### src/rtl/orv64_ptw_cache_arb.sv
// Round-robin arbiter joining the ITLB/DTLB/VTLB walker cache ports onto one D-cache port.
// D-cache responses return in order and are steered back through an in-order source-ID FIFO.
package orv64_ptw_cache_pkg;
    localparam int ORV64_IPTW_SRC_ID = 0;
    localparam int ORV64_DPTW_SRC_ID = 1;
    localparam int ORV64_VPTW_SRC_ID = 2;

    typedef struct packed {
        logic [39:0] paddr;
        logic [3:0]  req_type;
        logic [7:0]  req_tid;
    } cpu_cache_if_req_t;

    typedef struct packed {
        logic [63:0] rd_data;
        logic [7:0]  resp_tid;
    } cpu_cache_if_resp_t;
endpackage

module orv64_ptw_cache_arb
    import orv64_ptw_cache_pkg::*;
#(
    parameter int N_OUTSTANDING = 4,
    parameter int N_PORTS       = 3
) (
    input  logic                              clk,
    input  logic                              rstn,
    input  logic [2:0]                        ptw_req_valid,
    input  cpu_cache_if_req_t [2:0]           ptw_req,
    output logic [2:0]                        ptw_req_ready,
    output logic [2:0]                        ptw_resp_valid,
    output cpu_cache_if_resp_t [2:0]          ptw_resp,
    input  logic [2:0]                        ptw_resp_ready,
    output logic                              dc_req_valid,
    output cpu_cache_if_req_t                 dc_req,
    input  logic                              dc_req_ready,
    input  logic                              dc_resp_valid,
    input  cpu_cache_if_resp_t                dc_resp,
    output logic                              dc_resp_ready,
    output logic [$clog2(N_OUTSTANDING):0]    outstanding_cnt,
    output logic                              err_unexpected_resp
);

    localparam int PTR_W = $clog2(N_OUTSTANDING);
    localparam int CNT_W = PTR_W + 1;

    function automatic logic [1:0] next_port(input logic [1:0] p);
        return (p == 2'd2) ? 2'd0 : p + 2'd1;
    endfunction

    logic [1:0]       rr_ptr_q, rr_ptr_d;
    logic             lock_q, lock_d;
    logic [1:0]       locked_id_q, locked_id_d;
    logic [PTR_W-1:0] wr_ptr_q, wr_ptr_d;
    logic [PTR_W-1:0] rd_ptr_q, rd_ptr_d;
    logic [CNT_W-1:0] count_q, count_d;
    logic             err_q, err_d;
    logic [1:0]       fifo_q [N_OUTSTANDING];
    logic [1:0]       fifo_d [N_OUTSTANDING];

    logic [1:0] cand;
    logic [1:0] scan_idx;
    logic       found;
    logic [1:0] grant;
    logic [1:0] head;
    logic       full;
    logic       empty;
    logic       push;
    logic       pop;

    assign full  = (count_q == CNT_W'(N_OUTSTANDING));
    assign empty = (count_q == '0);
    assign head  = fifo_q[rd_ptr_q];

    // First valid walker starting at the round-robin pointer; an idle scan falls back to the pointer.
    always_comb begin
        cand     = rr_ptr_q;
        scan_idx = rr_ptr_q;
        found    = 1'b0;
        for (int k = 0; k < N_PORTS; k++) begin
            if (!found && ptw_req_valid[scan_idx]) begin
                cand  = scan_idx;
                found = 1'b1;
            end
            scan_idx = next_port(scan_idx);
        end
    end

    assign grant = lock_q ? locked_id_q : cand;

    always_comb begin
        dc_req        = ptw_req[grant];
        dc_req_valid  = rstn && ptw_req_valid[grant] && !full;
        ptw_req_ready = 3'b000;
        if (rstn && dc_req_ready && !full) begin
            ptw_req_ready[grant] = 1'b1;
        end
    end

    always_comb begin
        ptw_resp_valid = 3'b000;
        for (int i = 0; i < N_PORTS; i++) begin
            ptw_resp[i] = dc_resp;
        end
        if (rstn && dc_resp_valid && !empty) begin
            ptw_resp_valid[head] = 1'b1;
        end
        dc_resp_ready = rstn && !empty && ptw_resp_ready[head];
    end

    assign push = dc_req_valid && dc_req_ready;
    assign pop  = dc_resp_valid && dc_resp_ready;

    always_comb begin
        rr_ptr_d    = rr_ptr_q;
        lock_d      = lock_q;
        locked_id_d = locked_id_q;
        wr_ptr_d    = wr_ptr_q;
        rd_ptr_d    = rd_ptr_q;
        count_d     = count_q;
        err_d       = err_q;
        fifo_d      = fifo_q;

        // A stalled request pins the grant so the D-cache never sees the payload switch mid-request.
        if (push) begin
            lock_d           = 1'b0;
            rr_ptr_d         = next_port(grant);
            fifo_d[wr_ptr_q] = grant;
            wr_ptr_d         = wr_ptr_q + PTR_W'(1);
        end else if (dc_req_valid && !dc_req_ready) begin
            lock_d      = 1'b1;
            locked_id_d = grant;
        end

        if (pop) begin
            rd_ptr_d = rd_ptr_q + PTR_W'(1);
        end

        case ({push, pop})
            2'b10:   count_d = count_q + CNT_W'(1);
            2'b01:   count_d = count_q - CNT_W'(1);
            default: count_d = count_q;
        endcase

        if (dc_resp_valid && empty) begin
            err_d = 1'b1;
        end
    end

    always_ff @(posedge clk or negedge rstn) begin
        if (!rstn) begin
            rr_ptr_q    <= 2'd0;
            lock_q      <= 1'b0;
            locked_id_q <= 2'd0;
            wr_ptr_q    <= '0;
            rd_ptr_q    <= '0;
            count_q     <= '0;
            err_q       <= 1'b0;
        end else begin
            rr_ptr_q    <= rr_ptr_d;
            lock_q      <= lock_d;
            locked_id_q <= locked_id_d;
            wr_ptr_q    <= wr_ptr_d;
            rd_ptr_q    <= rd_ptr_d;
            count_q     <= count_d;
            err_q       <= err_d;
        end
    end

    // Source-ID storage is only meaningful below count_q, so it carries no reset.
    always_ff @(posedge clk) begin
        fifo_q <= fifo_d;
    end

    assign outstanding_cnt     = count_q;
    assign err_unexpected_resp = err_q;

endmodule

### config.mk
export PLATFORM = asap7
export DESIGN_NAME = orv64_ptw_cache_arb
export DESIGN_NICKNAME = d
export VERILOG_FILES = /design/src/rtl/orv64_ptw_cache_arb.sv
export SDC_FILE = /design/constraint.sdc
export NUM_CORES = 1
export LEC_CHECK = 0
export ABC_CLOCK_PERIOD_IN_PS = 210
export BUFFER_PORTS_ARGS = -buffer_cell BUFx2_ASAP7_75t_R
export CAP_MARGIN = 15
export CORE_AREA = 0.8 0.8 16.9 17.1
export CORNER = BC
export CTS_BUF_LIST = BUFx16f_ASAP7_75t_R
export CTS_CLUSTER_DIAMETER = 15
export DETAILED_ROUTE_END_ITERATION = 16
export DIE_AREA = 0 0 17.7 17.9
export PLACE_DENSITY_LB_ADDON = 0.2
export SLEW_MARGIN = 20
export SYNTH_ARGS = -nofsm -noshare
export SYNTH_HDL_FRONTEND = slang
export SYNTH_SLANG_ARGS = --single-unit
### constraint.sdc
# times in ps, capacitances in fF
create_clock -name clk -period 210 [get_ports clk]
set_input_delay 10.5 -clock clk [delete_from_list [all_inputs] [get_ports clk]]
set_output_delay 10.5 -clock clk [all_outputs]
set_load 2 [all_outputs]
# ---- After elaboration in Yosys (flattened, before gate mapping)
# Cells that the tools add are included.
dict set report totals {
  output_inout_bits 280
  register_bits 21
}
dict set report op_classes {
  muxes 35
  addsub 7
  bitwise_logic 3
  magnitude_cmp 10
  n_eq_ne 6
  reduce_logical 26
}
# cell n
set ops {}
lappend ops {{52-bit binary-select mux with 2-bit select} 1}
lappend ops {{52-bit 2-to-1 mux} 1}
lappend ops {{2-bit 2-to-1 mux} 9}
lappend ops {{1-bit logical AND} 17}
lappend ops {{2-bit by 3-bit less-than comparator with 1-bit output, second input constant} 5}
lappend ops {{1-bit 2-to-1 mux} 11}
lappend ops {{2-bit by 1-bit adder with 2-bit output, second input constant} 5}
lappend ops {{1-bit binary-select mux with 2-bit select} 5}
lappend ops {{8-bit bitwise mux} 1}
lappend ops {{2-bit == test, second input constant} 4}
lappend ops {{3-bit >= comparator, second input constant} 2}
lappend ops {{3-bit 2-to-1 mux} 2}
lappend ops {{2-bit NOT with 3-bit output} 2}
lappend ops {{3-bit case mux with 2 select lines} 1}
lappend ops {{1-bit zero test} 5}
lappend ops {{2-bit binary-select mux with 2-bit select} 1}
lappend ops {{1-bit demux with 2-bit select} 2}
lappend ops {{2-bit demux with 2-bit select} 1}
lappend ops {{2-bit by 1-bit >= comparator with 1-bit output, second input constant} 2}
lappend ops {{2-bit nonzero test} 2}
lappend ops {{3-bit by 1-bit adder with 3-bit output, second input constant} 1}
lappend ops {{3-bit == test, second input constant} 1}
lappend ops {{3-bit zero test} 1}
lappend ops {{3-bit by 1-bit less-than comparator with 1-bit output, second input constant} 1}
lappend ops {{other kinds (4)} 4}

# ---- Longest topological paths before layout
# Gate-level depths: netlist of the first run.
dict set report depth {
  word_depth 17
  ltp_mapped 8
}

# ---- Worst setup path after synthesis of the first run
# No wires, ideal clock.
dict set report synth_timing {
  path_type {register -> register}
  startpoint {reg rd_ptr_q[1]}
  endpoint {reg count_q[2], in the netlist outstanding_cnt[2]}
  path_stages_with_launch 8
  synth_period_minus_slack_ps 230.8
  t_required_ps 195.0
  setup_slack_ps -20.8
  arrival_time_ps 215.8
  n_path_buf 0
  path_cell_list {DFFASRHQNx1 > INVx1 > OA211x2 > OA221x2 > AO32x1 > AND2x4 > OR5x1 > OAI21x1}
}
dict set report synth_between {
  elab_chain_len 10
  elab_cells_between_ends 12
}
# element line
set synth_rtl {}
lappend synth_rtl {{start, declared} 55} ;# logic [PTR_W-1:0] rd_ptr_q, rd_ptr_d;
lappend synth_rtl {{start signal, assigned} 164} ;# rd_ptr_q <= rd_ptr_d;
lappend synth_rtl {{2-bit NOT with 3-bit output (not written as such) *} 73} ;# assign head = fifo_q[rd_ptr_q];
lappend synth_rtl {{2-bit binary-select mux with 2-bit select *} 73}
lappend synth_rtl {{2-bit 2-to-1 mux (not written as such) * (2 in a row)} 73}
lappend synth_rtl {{1-bit binary-select mux with 2-bit select *} 108} ;# dc_resp_ready = rstn && !empty && ptw_resp_ready[head];
lappend synth_rtl {{1-bit 2-to-1 mux (not written as such) *} 108}
lappend synth_rtl {{1-bit logical AND *} 108}
lappend synth_rtl {{1-bit logical AND *} 112} ;# assign pop = dc_resp_valid && dc_resp_ready;
lappend synth_rtl {{2-bit by 1-bit == test with 1-bit output / 2-bit == test (equally long branches)} 139} ;# case ({push, pop})
lappend synth_rtl {{3-bit case mux with 2 select lines / 2-bit nonzero test (equally long branches)} n/a}
lappend synth_rtl {{end signal, assigned} 165} ;# count_q <= count_d;
lappend synth_rtl {{end, declared} 56} ;# logic [CNT_W-1:0] count_q, count_d;
# Every way passes the cells marked *; elsewhere a longest branch is shown, timed or not. The select of a mux whose other input is x is not followed.
# A chain may end at the register's enable or synchronous reset.

==> results.json, run 1 <==
{
  "r2r-end": "locked_id_q[0]$_DFFE_PN0P_",
  "grt_usage_pct": 6.21,
  "grt.overflow.total": 0,
  "die_x_um": 17.7,
  "clk_root_buffer_cell": "BUFx16f",
  "fin_cells": 740,
  "netlist_area_um2": 55.4,
  "yosys.area.top_type_share_pct": 31.9,
  "crit_chain": "AND2x2 -> OA211x2 -> AOI211x1 -> BUFx3 -> AND2x4 -> BUFx12f -> AO22x2 -> BUFx3",
  "cts_tree": "done",
  "pin_count": 518,
  "synth.distinct_cells": 36,
  "start_util_pct": 21.3,
  "area_growth_pct": 26.1,
  "final_layout_size_suffix_gt1_share_pct": 72.9,
  "cts_buffers": 3,
  "setup_viol": 76,
  "ys_warn_count": 1,
  "finalCritPeriodShare_pct": 121,
  "wl_per_cell_um": 2.34,
  "cellLeakagePower_nw": 44.5,
  "synth_seq_cells": 21,
  "cp_slowest_cell": "DFFASRHQNx1",
  "dp_hpwl_mm": 1.43,
  "syn_avg_cell_area_um2": 0.0994,
  "powerDensity_nw_per_um2": 52900,
  "synth-main-ff-cell": "DFFASRHQNx1",
  "slew_headroom_pct": 84.8,
  "skew_ps": 1.01,
  "arrival_ps": 244,
  "placed_cell_area_um2": 65.0,
  "grt_pass1_vias": 4753,
  "critPathCaptureType": "primary output",
  "synthArstFlopShare_pct": 61.9,
  "ant_nets": 0,
  "cap_violations": 0,
  "ys_top_cells_by_count": "242 x BUFx2, 61 x AND2x2, 61 x AO21x1",
  "slew_viol_final": 0,
  "rows": 60,
  "hold_viol_final": 0,
  "min_path_cells": 3,
  "htreeDepth": 1,
  "holdWs_ps": 2.00,
  "dr_total_vias": 4906,
  "synth.largest_area_cell": "BUFx2",
  "drt_wl_total_mm": 1.73,
  "die-area_um2": 317,
  "drt_iter0_drc": 72,
  "max_stage_delay_ps": 48,
  "yosysSeqAreaShare_pct": 13.1,
  "drc": 0,
  "min_period_ps": 255,
  "io_buffers": 229,
  "yosysMostFrequentCell": "BUFx2",
  "synth.area.top_cells": "BUFx2 32%, AO22x1 12%, AND2x2 9.6%",
  "viasPerCell": 6.63,
  "gp_congestion": 0.552,
  "hp-start": "dc_req_ready",
  "clk_pin_slew_ps": 9,
  "tightest_slew_ps": 48.6,
  "finalWorstSetupSlack_ps": -44.6,
  "min_to": "locked_id_q[0]$_DFFE_PN0P_",
  "die_h_um": 17.9,
  "grt_setup_unrepaired": "true",
  "multi_input_area_um2": 31.7,
  "clock_sinks": 21,
  "worst_setup_path_start_kind": "register",
  "critPathBufInv": 3,
  "regToRegSetupSlack_ps": -27,
  "max_freq_mhz": 3930,
  "syn_inst": 557,
  "crit_top_cell": "BUFx3",
  "grt_max_degree": 35,
  "path_class": "register to primary output",
  "fin_area_um2": 69.9,
  "clk_latency_ps": 29,
  "ir_worst_vdd_v": 0.0151,
  "worstReg2RegStart": "rr_ptr_q[0]$_DFFE_PN0P_",
  "grt_pass1_wl_mm": 2.58,
  "core-area_um2": 260,
  "cp_data_required_time_ps": 200,
  "violations": "negative setup slack",
  "drtPass1Iterations": 4,
  "reg2reg_depth": 10,
  "nets": 859,
  "dp_cells": 717,
  "critPathTopFamily": "compound AO/OA/AOI/OAI gates",
  "fill_cells": 1237,
  "diodes": 0,
  "finish.utilization_pct": 26.9,
  "design_power_total_w": 0.00370,
  "regArea_um2": 7.26,
  "min_path_type": "primary input to register",
  "outcome": "finished, violations left",
  "path_max_fanout": 24,
  "cts.path.max_buffers": 2
}
==> cell families after synthesis <==
family	Yosys count	share of synthesized area [%]
other	1	0.0790
flip-flops	21	13.1
XOR/XNOR	5	1.50
buffers and inverters	267	34.5
AND/OR/NAND/NOR	109	18.2
AO/OA/AOI/OAI	154	32.6
==> power breakdown <==
group	total [W]	internal, W	switching [W]
combinational	0.00315	0.00182	0.00133
clock	0.000193	0.000132	0.0000615
sequential	0.000355	0.000278	0.0000771
==> layout make-up <==
class	instances	area share, %
multi-input cells	269	45.4
repair buffers	292	35.5
flip-flops and latches	21	10.4
well taps	120	5.01
inverters	21	1.42
clock buffers	3	1.38
tie cells	13	0.814
clock inverters	1	0.0626
==> layout by cell type (no fill, tap or decap), types with 8 or more instances in the layout <==
master / Yosys / final
BUFx2: 242 / 190
AO22x2: 0 / 51
AND2x4: 1 / 31
DFFHQNx1: 8 / 8
AND2x2: 61 / 31
BUFx6f: 3 / 22
OA21x2: 10 / 11
INVx1: 18 / 17
AO21x1: 61 / 61
TIEHIx1: 1 / 13
DFFASRHQNx1: 13 / 13
NAND2x1: 8 / 8
AND3x1: 12 / 12
BUFx3: 1 / 75
OR4x1: 8 / 8
OAI21x1: 9 / 9
==> metrics by stage <==
step	worst slack [ps]	TNS [ps]
floorplan	-16.6	-304
CTS	-45.4	-2696
detailed placement	-25.4	-1447
global placement	-23.5	-1331
finish	-44.6	-2556
global route	-50.8	-3091
==> per-layer routing <==
metal / vias up / track usage (%) / routed length, um
M3: 345 / 10.1 / 651
M7: - / 0.232 / 6
M5: 151 / 3.67 / 191
M1: 1786 / - / -
M6: 4 / 1.58 / 42
M2: 2347 / 13.6 / 630
M4: 273 / 2.49 / 207
==> worst reg2reg max path: stages (launching register included) <==
cell and delay (ps):
DFFASRHQNx1 48, AND2x2 19, OA211x2 25, AOI211x1 20
BUFx3 18, AND3x4 21, BUFx6f 14, NOR2x2 8
BUFx6f 15, OR4x1 28, OAI21x1 7
==> flip-flops by register name, indices dropped and copies added, names as in the netlist <==
signal	flops
locked_id_q	2
err_unexpected_resp	1
outstanding_cnt	3
lock_q	1
rd_ptr_q	2
rr_ptr_q	2
wr_ptr_q	2
fifo_q	8
==> how the worst max path moves through the flow <==
stage,start,end,slack (ps),depth (start not counted)
finish,rr_ptr_q[0]$_DFFE_PN0P_,dc_req[29],-45,8
global route,rr_ptr_q[1]$_DFFE_PN0P_,dc_req[27],-51,9
CTS,rr_ptr_q[0]$_DFFE_PN0P_,dc_req[0],-45,9
detailed placement,rr_ptr_q[1]$_DFFE_PN0P_,dc_req[28],-25,9
global placement,rr_ptr_q[1]$_DFFE_PN0P_,dc_req[28],-23,9
floorplan,rr_ptr_q[1]$_DFFE_PN0P_,fifo_q[5]$_DFFE_PP_,-17,8
==> repair_timing <==
action	4_1_cts	5_1_grt
hold buffers	3	0
gates cloned	4	0
setup endpoints to repair	76	77
endpoints found under the hold margin	4	0
pin swaps	34	14
gates resized for setup	58	17
setup buffers	9	3
No activity file was read; power rests on OpenSTA's default activity.
==> run 2, diff against run 1 <==
--- a/config.mk
+++ b/config.mk
@@ -5,7 +5,7 @@
 export SDC_FILE = /design/constraint.sdc
 export NUM_CORES = 1
 export LEC_CHECK = 0
-export ABC_CLOCK_PERIOD_IN_PS = 210
+export ABC_CLOCK_PERIOD_IN_PS = 241
 export BUFFER_PORTS_ARGS = -buffer_cell BUFx2_ASAP7_75t_R
 export CAP_MARGIN = 15
 export CORE_AREA = 0.8 0.8 16.9 17.1
==> constraint.sdc (replaced) <==
# times in ps, capacitances in fF
create_clock -name clk -period 241 [get_ports clk]
set_input_delay 12.05 -clock clk [delete_from_list [all_inputs] [get_ports clk]]
set_output_delay 12.05 -clock clk [all_outputs]
set_load 2 [all_outputs]
==> results.json, run 2 (synthesis results as in run 1) <==
{
  "largest_register_ffs": 8,
  "grt.overflow.total": 0,
  "wl_per_cell_um": 2.39,
  "worstReg2RegStart": "lock_q$_DFFE_PN0P_",
  "largest_register": "fifo_q",
  "viasPerCell": 6.61,
  "regToRegSetupSlack_ps": -15,
  "clock_power_share_pct": 7.2,
  "cap_violations": 0,
  "critPathCaptureType": "register",
  "power_frac_seq_pct": 10.8,
  "worst_setup_path_start_kind": "register",
  "grt_max_degree": 60,
  "die-area_um2": 317,
  "finalCritPeriodShare_pct": 106,
  "area_growth_pct": 20.5,
  "pin_count": 518,
  "final_cell_mix": "210 x BUFx2, 61 x AO21x1, 52 x AO22x1",
  "clk_root_buffer_cell": "BUFx16f",
  "nets": 845,
  "fill_cells": 1191,
  "slew_viol_final": 0,
  "skew_ps": 1.40,
  "path_class": "register to register",
  "holdWs_ps": -0.803,
  "die_h_um": 17.9,
  "htreeDepth": 1,
  "comb_power_share_pct": 82.0,
  "drt_wl_total_mm": 1.73,
  "io_buffers": 229,
  "preCtsSetupSlack_ps": 0.635,
  "cp_data_required_time_ps": 262,
  "grt-busiest-layer": "M2",
  "start_util_pct": 21.3,
  "max_freq_mhz": 3900,
  "cts_buffers": 3,
  "tightest_slew_ps": 59.7,
  "grt_pass1_wl_mm": 2.51,
  "ir_worst_vdd_v": 0.0101,
  "core-area_um2": 260,
  "min_period_ps": 256,
  "final_common_cell": "BUFx2",
  "clk_latency_ps": 29,
  "r2r-end": "fifo_q[3]$_DFFE_PP_",
  "path_max_fanout": 5,
  "netSwitchingFraction_pct": 41.8,
  "design_power_total_w": 0.00289,
  "gp_congestion": 0.545,
  "power.internal_w": 0.00168,
  "die_x_um": 17.7,
  "final_layout_size_suffix_gt1_share_pct": 64.4,
  "powerDensity_nw_per_um2": 43300,
  "dp_hpwl_mm": 1.36,
  "finalWorstSetupSlack_ps": -15.2,
  "grt_usage_pct": 6.05,
  "grt.m2_usage_pct": 12.8,
  "reg2reg_depth": 9,
  "clk_pin_slew_ps": 9,
  "ant_nets": 0,
  "diodes": 0,
  "arrival_ps": 277,
  "gr-usage-m3_pct": 9.98,
  "drc": 0,
  "drt_iter0_drc": 105,
  "rows": 60,
  "drtPass1Iterations": 3,
  "grt_setup_unrepaired": "true",
  "m4_usage_pct": 2.63,
  "hold_viol_final": 1,
  "outcome": "finished, violations left",
  "power.switching_w": 0.00121,
  "grt_pass1_vias": 4609,
  "cts.path.max_buffers": 2,
  "slew_headroom_pct": 81.4,
  "setup_viol": 65,
  "violations": "negative hold slack, negative setup slack",
  "cellLeakagePower_nw": 40.3,
  "clock_sinks": 21,
  "dr_total_vias": 4797,
  "min_path_type": "primary input to async pin",
  "cts_tree": "done"
}
==> run 2: cell count changes in the layout (fill, tap and decap cells not counted), sizes merged <==
cell / previous run / this run
INV: 22 / 21
BUF: 295 / 283
OA21: 11 / 10
==> run 2: timing repair <==
action | 4_1_cts | 5_1_grt
cloned | 3 | 2
hold buffers | 2 | 0
endpoints found under the setup margin | 56 | 69
pin swaps | 6 | 12
setup buffers | 15 | 6
hold endpoints to repair | 14 | 0
resized for setup | 55 | 20
==> run 2: power groups by stage <==
stage	clock network (W)	registers [W]	logic [W]
floorplan	0	0.000297	0.00161
global placement	0	0.000315	0.00207
finish	0.000207	0.000311	0.00237
detailed placement	0	0.000315	0.00207
global route	0.000213	0.000315	0.00248
CTS	0.000208	0.000310	0.00232
==> run 2: how the worst max path moves through the flow <==
stage,startpoint,endpoint,slack [ps],cells past startpoint
after floorplan,rd_ptr_q[1]$_DFFE_PN0P_,outstanding_cnt[2]$_DFFE_PN0P_,10,7
after global placement,rr_ptr_q[1]$_DFFE_PN0P_,outstanding_cnt[1]$_DFFE_PN0P_,3,7
after detailed placement,rr_ptr_q[1]$_DFFE_PN0P_,outstanding_cnt[1]$_DFFE_PN0P_,0.6,7
after CTS,rr_ptr_q[1]$_DFFE_PN0P_,dc_req[15],-12,8
after global routing,rr_ptr_q[1]$_DFFE_PN0P_,dc_req[15],-24,8
final,lock_q$_DFFE_PN0P_,fifo_q[3]$_DFFE_PP_,-15,9
==> run 2: worst max-delay path: stages (launching register included) <==
cell	delay, ps
DFFASRHQNx1	53
OA211x2	41
AOI211x1	17
BUFx6f	20
BUFx6f	14
AND3x4	22
OA21x2	24
BUFx3	17
AND3x4	21
OA21x2	16
==> run 2: routing by layer <==
metal	routed length [um]	vias up	part of all wire, %
M3	668	352	39
M7	12	-	0.69
M4	207	289	12
M6	43	6	2.5
M1	-	1756	-
M5	189	119	11
M2	611	2275	35
==> run 2: cell type report <==
cell class | count | area [um2] | area share, %
Timing Repair Buffer | 279 | 22.7 | 34.1
Multi-Input combinational cell | 268 | 30.4 | 45.5
Tap cell | 120 | 3.50 | 5.25
Sequential cell | 21 | 7.26 | 10.9
Clock buffer | 4 | 1.28 | 1.92
Inverter | 21 | 0.977 | 1.46
Tie cell | 13 | 0.569 | 0.852
==> run 2: metrics by stage <==
stage | setup TNS, ps | instance area (um2) | hold WS (ps) | utilization (%) | instances
after floorplan | 0 | 55.9 | -4.85 | - | 569
after global placement | 0 | 60.2 | 18.8 | 23.2 | 694
after detailed placement | 0 | 60.2 | 18.9 | 23.2 | 694
after CTS | -591 | 64.9 | 0.396 | 25.0 | 718
after global routing | -1296 | 66.7 | 0.552 | 25.7 | 726
final | -735 | 66.7 | -0.803 | 25.7 | 726
==> run 3, diff against run 2 <==
==> constraint.sdc (replaced) <==
# times in ps, capacitances in fF
create_clock -name clk -period 241 [get_ports clk]
set_input_delay 48.2 -clock clk [delete_from_list [all_inputs] [get_ports clk]]
set_output_delay 48.2 -clock clk [all_outputs]
set_load 2 [all_outputs]
==> results.json, run 3 (synthesis results as in run 1) <==
{
  "fin_cells": 740,
  "clk_root_buffer_cell": "BUFx16f",
  "min_period_ps": 292,
  "clk_latency_ps": 28,
  "wl_per_cell_um": 2.45,
  "viasPerCell": 6.64,
  "holdWs_ps": 14.9,
  "cts_tree": "done",
  "max_freq_mhz": 3420,
  "fin_area_um2": 69.1,
  "largest_register": "fifo_q",
  "ant_nets": 0,
  "outcome": "finished, violations left",
  "placed_cell_area_um2": 62.5,
  "skew_ps": 1.25,
  "rows": 60,
  "diodes": 0,
  "area_growth_pct": 24.7,
  "nets": 859,
  "tightest_slew_ps": 47.3,
  "path_class": "register to primary output",
  "max_stage_delay_ps": 47,
  "slew_headroom_pct": 85.2,
  "die-area_um2": 317,
  "arrival_ps": 244,
  "critPathBufInv": 3,
  "largest_register_ffs": 8,
  "pin_count": 518,
  "grt_setup_unrepaired": "true",
  "powerDensity_nw_per_um2": 46400,
  "grt_pass1_vias": 4744,
  "drt_wl_total_mm": 1.81,
  "cp_data_required_time_ps": 193,
  "dr_total_vias": 4910,
  "grt.overflow.total": 0,
  "drtPass1Iterations": 3,
  "crit_chain": "AND2x2 -> OA211x2 -> AOI211x1 -> BUFx6f -> BUFx4f -> AND2x2 -> AO21x1 -> AO22x2 -> BUFx2",
  "critPathCaptureType": "primary output",
  "dp_hpwl_mm": 1.42,
  "die_x_um": 17.7,
  "cts.path.max_buffers": 2,
  "cp_slowest_cell": "DFFASRHQNx1",
  "setup_viol": 74,
  "ir_worst_vdd_v": 0.0111,
  "clock_sinks": 21,
  "violations": "negative setup slack",
  "cts_buffers": 3,
  "finalCritPeriodShare_pct": 121,
  "min_path_type": "primary input to async pin",
  "die_h_um": 17.9,
  "io_buffers": 229,
  "clk_pin_slew_ps": 9,
  "worst_setup_path_start_kind": "register",
  "slew_viol_final": 0,
  "htreeDepth": 1,
  "final_cell_mix": "196 x BUFx2, 70 x BUFx3, 61 x AO21x1",
  "path_max_fanout": 23,
  "gp_congestion": 0.542,
  "grt_pass1_wl_mm": 2.58,
  "final_common_cell": "BUFx2",
  "cap_violations": 0,
  "preCtsSetupSlack_ps": -32.6,
  "grt_usage_pct": 6.20,
  "start_util_pct": 21.3,
  "crit_top_cell": "AND2x2",
  "core-area_um2": 260,
  "finalWorstSetupSlack_ps": -51.2,
  "drt_iter0_drc": 51,
  "final_layout_size_suffix_gt1_share_pct": 72.9,
  "hold_viol_final": 0,
  "critPathTopFamily": "compound AO/OA/AOI/OAI gates",
  "drc": 0,
  "cellLeakagePower_nw": 43.0,
  "grt_max_degree": 47,
  "dp_cells": 711
}
run 3: cell count changes in the layout (fill, tap and decap cells not counted), sizes merged:
cell	previous run	this run
INV	21	22
OA21	10	11
AND2	62	63
BUF	283	294
run 3: metal layers:
| layer | global-route usage, % | routed length [um] | share of wire (%) | vias up |
|---|---|---|---|---|
| M1 | - | - | - | 1788 |
| M2 | 13.3 | 640 | 35 | 2376 |
| M3 | 9.98 | 688 | 38 | 322 |
| M4 | 2.97 | 231 | 13 | 280 |
| M5 | 3.70 | 200 | 11 | 138 |
| M6 | 1.25 | 33 | 1.8 | 6 |
| M7 | 0.481 | 15 | 0.83 | - |
run 3: final timing paths:
path	startpoint	to	slack (ps)	cells past startpoint
max	rr_ptr_q[0]$_DFFE_PN0P_	dc_req[36]	-51	9
min reg2reg	fifo_q[4]$_DFFE_PP_	fifo_q[4]$_DFFE_PP_	35	1
min	rstn	err_unexpected_resp$_DFFE_PN0P_	15	1
max in group asynchronous	rstn	wr_ptr_q[1]$_DFFE_PN0P_	190	2
min in group clk	dc_resp_valid	err_unexpected_resp$_DFFE_PN0P_	34	2
max reg2reg	rr_ptr_q[1]$_DFFE_PN0P_	outstanding_cnt[2]$_DFFE_PN0P_	-39	13
run 3: per-stage QoR:
step	power, W	util (%)	TNS (ps)
after floorplan	0.00210	-	-397
after global placement	0.00260	24.1	-1679
after detailed placement	0.00261	24.1	-1786
after CTS	0.00298	25.5	-2837
after global routing	0.00333	26.6	-3705
final	0.00320	26.6	-3044
run 3: report_power, final:
part / total [W] / switching, W / internal [W]
sequential: 0.000308 / 0.0000661 / 0.000242
clock: 0.000167 / 0.0000523 / 0.000115
combinational: 0.00273 / 0.00116 / 0.00156
run 3: cell type report:
cell class                 instances  area, um2
fill                            1220        191
multi-input combinational        270       31.1
timing repair buffer             291       24.7
sequential                        21       7.26
tap                              120       3.50
inverter                          21      0.977
clock buffer                       3      0.962
tie                               13      0.569
clock inverter                     1     0.0437
run 3: what timing repair did:
item                       in CTS  in global routing
setup buffers                  11                  8
resized for setup              37                 54
setup endpoints to repair      67                 75
pin swaps                      26                 48
gates cloned                    2                  8
hold buffers                    0                  0
